### src/rtl/prog_loader_pkg.sv
// Shared types and frame constants for the boot-image loader.
package prog_loader_pkg;

    typedef enum logic [2:0] {
        IDLE,
        LEN_HI,
        LEN_LO,
        DATA,
        CSUM,
        DONE,
        ERROR
    } loader_state_t;

    localparam logic [7:0] DEFAULT_MAGIC  = 8'hA5;
    localparam logic [7:0] CSUM_INIT      = 8'h00;
    localparam int         BYTES_PER_WORD = 4;

endpackage

### src/rtl/word_assembler.sv
// Packs big-endian bytes into a 32-bit word; pulses word_full the cycle after the last byte lands.
module word_assembler
    import prog_loader_pkg::*;
(
    input  logic        clk,
    input  logic        rst,
    input  logic        clear,
    input  logic        shift,
    input  logic [7:0]  data_in,
    output logic [31:0] word,
    output logic [1:0]  idx,
    output logic        word_full
);

    // NOTE: sequential state uses non-blocking assignments so every register samples pre-edge values.
    always_ff @(posedge clk) begin
        if (rst || clear) begin
            word      <= '0;
            idx       <= '0;
            word_full <= 1'b0;
        end else begin
            word_full <= shift && (idx == 2'(BYTES_PER_WORD - 1));
            if (shift) begin
                word <= {word[23:0], data_in};
                idx  <= idx + 2'd1;
            end
        end
    end

endmodule

### src/rtl/prog_loader.sv
// Boot loader: parses a MAGIC/length/data/checksum byte frame, writes words to memory,
// and holds the core in reset until a fully verified image has been written.
module prog_loader
    import prog_loader_pkg::*;
#(
    parameter int          MAX_WORDS = 256,
    parameter logic [31:0] ADDR_BASE = 32'h0000_0000,
    parameter logic [7:0]  MAGIC     = DEFAULT_MAGIC
) (
    input  logic        clk,
    input  logic        rst,
    input  logic        rx_valid,
    input  logic [7:0]  rx_data,
    output logic        rx_ready,
    output logic        mem_we,
    output logic [31:0] mem_addr,
    output logic [31:0] mem_wdata,
    output logic        core_rst,
    output logic        load_done,
    output logic        load_error,
    output logic [15:0] words_loaded
);

    localparam logic [16:0] MAX_LEN = 17'(MAX_WORDS);

    loader_state_t state, state_next;

    logic [7:0]  csum;
    logic [7:0]  len_hi;
    logic [15:0] n_words;
    logic [15:0] len_n;
    logic [31:0] word;
    logic [1:0]  idx;
    logic        accept;
    logic        start;
    logic        shift;
    logic        last_byte;
    logic        last_word;

    assign accept    = rx_valid && rx_ready;
    assign start     = accept && (rx_data == MAGIC) && (state == IDLE || state == ERROR);
    assign shift     = accept && (state == DATA);
    assign last_byte = shift && (idx == 2'(BYTES_PER_WORD - 1));
    assign last_word = last_byte && (words_loaded + 16'd1 == n_words);
    assign len_n     = {len_hi, rx_data};
    assign mem_wdata = word;

    word_assembler u_asm (
        .clk       (clk),
        .rst       (rst),
        .clear     (start),
        .shift     (shift),
        .data_in   (rx_data),
        .word      (word),
        .idx       (idx),
        .word_full (mem_we)
    );

    always_ff @(posedge clk) begin
        if (rst) state <= IDLE;
        else     state <= state_next;
    end

    // NOTE: the default assignment up front keeps this block free of inferred latches.
    always_comb begin
        state_next = state;
        unique case (state)
            IDLE:   if (start) state_next = LEN_HI;
            LEN_HI: if (accept) state_next = LEN_LO;
            LEN_LO: begin
                if (accept) begin
                    if ({1'b0, len_n} > MAX_LEN) state_next = ERROR;
                    else if (len_n == 16'd0)     state_next = CSUM;
                    else                         state_next = DATA;
                end
            end
            DATA:   if (last_word) state_next = CSUM;
            CSUM:   if (accept) state_next = (rx_data == csum) ? DONE : ERROR;
            DONE:   state_next = DONE;
            ERROR:  if (start) state_next = LEN_HI;
            default: state_next = IDLE;
        endcase
    end

    always_ff @(posedge clk) begin
        if (rst) begin
            rx_ready     <= 1'b0;
            mem_addr     <= ADDR_BASE;
            core_rst     <= 1'b1;
            load_done    <= 1'b0;
            load_error   <= 1'b0;
            words_loaded <= '0;
            csum         <= CSUM_INIT;
            len_hi       <= '0;
            n_words      <= '0;
        end else begin
            rx_ready   <= 1'b1;
            // Status flags follow the state being entered, so they appear one cycle after the deciding byte.
            core_rst   <= (state_next != DONE);
            load_done  <= (state_next == DONE);
            load_error <= (state_next == ERROR);
            if (start) begin
                csum         <= CSUM_INIT;
                words_loaded <= '0;
                mem_addr     <= ADDR_BASE;
            end else begin
                if (mem_we) mem_addr <= mem_addr + 32'd4;
                if (accept && (state == LEN_HI || state == LEN_LO || state == DATA))
                    csum <= csum ^ rx_data;
                if (accept && state == LEN_HI) len_hi  <= rx_data;
                if (accept && state == LEN_LO) n_words <= len_n;
                if (last_byte) words_loaded <= words_loaded + 16'd1;
            end
        end
    end

endmodule
### config.mk
export PLATFORM = ihp-sg13g2
export DESIGN_NAME = prog_loader
export DESIGN_NICKNAME = d
export VERILOG_FILES = /design/src/rtl/prog_loader_pkg.sv /design/src/rtl/word_assembler.sv /design/src/rtl/prog_loader.sv
export SDC_FILE = /design/constraint.sdc
export NUM_CORES = 1
export LEC_CHECK = 0
export BUFFER_PORTS_ARGS = -buffer_cell sg13g2_buf_2
export CAP_MARGIN = 25
export CORE_AREA = 18 18 177 180
export CTS_BUF_LIST = sg13g2_buf_16
export DETAILED_ROUTE_END_ITERATION = 16
export DIE_AREA = 0 0 195 198
export PLACE_DENSITY = 0.77
export SETUP_SLACK_MARGIN = 0.5
export SYNTH_ARGS = -nofsm -noshare
export SYNTH_HDL_FRONTEND = slang
export SYNTH_SLANG_ARGS = --single-unit
### constraint.sdc
create_clock -name clk -period 1.6 [get_ports clk]
set_input_delay 0.08 -clock clk [delete_from_list [all_inputs] [get_ports clk]]
set_output_delay 0.08 -clock clk [all_outputs]
set_load 0.1 [all_outputs]
==> metrics.yaml <==
synthMuxAreaShare_pct: 0.663
grt_max_degree: 17
yosysUniqueCellTypes: 37
yosys.area_share.simple_pct: 24.4
criticalPathCategory: "register to register"
pre_cts_slack_ns: 0.0857
worst_pin_slew_ns: 0.245
crit_required_ns: 1.76
startpoint: "words_loaded[4]"
fin_crit_sh_pct: 86.5
path_clk_slew_ns: 0.02
vdd_drop_max_v: 0.00954
io_buffers: 93
drv_fanout: 1
mostFrequentLayoutCell: "buf_2"
drt-wirelength-per-cell_um: 24.5
power_density_nw_per_um2: 596
status: "finished, violations left"
synth_comb_area_leader: "simple AND/OR/NAND/NOR gates"
start_util_pct: 44.6
well_tap_count: 0
drc_errors: 0
rr_startpoint: "words_loaded[4]"
grt.overflow.total: 0
drt_iter0_drc: 363
worstHoldStart: "rx_data[7]"
cp-end-kind: "register"
dieHeight_um: 198
insertion_delay_ns: 0.29
root_buffer: "buf_16"
drv_cap: 0
fmax_ghz: 0.722
finalSetupTns_ns: 0
rsz0062_at_grt: "yes"
die_area_um2: 38600
htree_num_levels: 5
cts_num_sinks: 120
layout_setup_ws_ns: 0.216
antenna_found_initial: 0
avgSynthCellArea_um2: 16.6
violations: "max-fanout violations"
grt_pass1_vias: 5561
rows: 42
fin_nets: 1049
diodes: 0
routed_wirelength_um: 25700
viasPerCell: 5.35
boundaryPins: 96
vias: 5607
grt_pass1_wl_um: 37000
cts_tree: "done"
ys_seq_area_share_pct: 52.4
syn_inst: 677
setup_viol: 0
crit_path_max_fanout: 4
drv_slew: 0
hold_class: "input port to register"
synth_xor_area_share_pct: 10.2
yosys_warnings: 1
critPathLaunchType: "register"
synth_seq_cells: 120
cellLeakagePower_nw: 659
die_w_um: 195
drive_gt1_share_pct: 34.5
final_cell_mix: "buf_2 (125), tiehi (120), nand2_1 (96)"
hpwl_um: 16200
core_area_um2: 25100
gp_congestion: 0.518
synth_compound_gate_area_share_pct: 6.54
cts_buffer_depth: 3
netlist_area_um2: 11200
hold_viol: 0
syn_to_final_growth_pct: 51.6
slew_headroom_pct: 90.2
first_pass_iters: 4
worstPathArrival_ns: 1.55
reg2reg_slack_ns: 0.22
grt_usage_pct: 8.32
cts-buffers-inserted: 49
min_period_ns: 1.38
fin_skew_ns: 0.00766
ant_nets: 0
-- where the power goes --
group	total [mW]	internal, mW	switching (mW)
registers	4.07	4.07	0.00114
clock network	5.89	4.45	1.44
logic	0.159	0.0416	0.117
total	10.1	8.56	1.56
-- path summary, 6_finish.rpt --
path,end,cells past startpoint
worst max-delay path,state[2],7
worst min register to register,u_asm.word[27],2
worst min-delay path,u_asm.word[7],3
worst max register to register,state[2],7
-- kinds of logic after synthesis --
kind of cell,after synthesis
other cells,2
compound gates,75
buf+inv,70
xor+xnor,79
mux,4
flops,120
simple gates,327
-- metrics by stage --
| step | hold WS (ns) | area (um2) | utilization, % | total power [mW] | instances |
|---|---|---|---|---|---|
| after floorplan | 0.273 | 12400 | - | 4.19 | 797 |
| after global placement | 0.241 | 12900 | 51.5 | 4.22 | 889 |
| after detailed placement | 0.237 | 12900 | 51.5 | 4.22 | 889 |
| after CTS | 0.0173 | 16100 | 64.0 | 10.1 | 1014 |
| after global routing | 0.0277 | 17000 | 67.6 | 10.3 | 1049 |
| final | 0.0431 | 17000 | 67.6 | 10.1 | 1049 |
-- per-layer routing --
layer   wire length [um]  GRT usage, %  part of all wire, %
Metal5                16             0                0.062
Metal4               835         0.174                  3.3
Metal3              9350          11.4                   36
Metal2             15500          23.1                   60
-- registers in the layout, summed over array words and instances, names as in the netlist --
register         count
core_rst             1
u_asm.word          32
u_asm.idx            2
rx_ready             1
words_loaded        16
load_done            1
len_hi               8
mem_addr            30
u_asm.word_full      1
csum                 8
state                3
load_error           1
n_words             16
-- cell type report --
class / instances / area [um2]
Fill cell: 1134 / 8150
Multi-Input combinational cell: 485 / 5220
Sequential cell: 120 / 5930
Inverter: 18 / 99.8
Tie cell: 122 / 885
Clock buffer: 49 / 2220
Clock inverter: 13 / 70.8
Timing Repair Buffer: 242 / 2560
-- Yosys cell counts, drive strengths merged --
| cell | number | area [um2] |
|---|---|---|
| tielo | 1 | 7.26 |
| o21ai | 4 | 36.3 |
| mux2 | 4 | 74.4 |
| nor3 | 18 | 192 |
| a21oi | 60 | 544 |
| nor4 | 15 | 174 |
| nand4 | 14 | 152 |
| tiehi | 1 | 7.26 |
| nor2b | 7 | 63.5 |
| a221oi | 8 | 116 |
| and3 | 4 | 50.8 |
| a22oi | 1 | 10.8 |
| nand2 | 147 | 1070 |
| nor2 | 79 | 581 |
| or3 | 3 | 38.1 |
| a21o | 2 | 25.4 |
| or2 | 3 | 27.2 |
| nand3b | 1 | 12.7 |
| and2 | 7 | 63.5 |
| xor2 | 45 | 653 |
| dfrbpq | 120 | 5880 |
| inv | 18 | 98.0 |
| xnor2 | 34 | 494 |
| buf | 52 | 530 |
| nand3 | 17 | 154 |
| and4 | 4 | 58.1 |
| or4 | 5 | 72.6 |
| nand2b | 3 | 27.2 |
-- worst max-delay path, cell delays in order (launching register included) --
cell and delay, ns:
dfrbpq_2 0.18, nand4_1 0.16, buf_4 0.13, nor4_2 0.14, mux2_1 0.15, nand4_1 0.14
nor4_2 0.19, a21o_1 0.17
-- what timing repair did --
item,4_1_cts,5_1_grt
hold buffers,1,0
setup buffers,62,35
hold endpoints to repair,2,0
pin swaps,45,38
endpoints found under the setup margin,117,118
resized for setup,73,111
(Power assumes the default switching activity.)
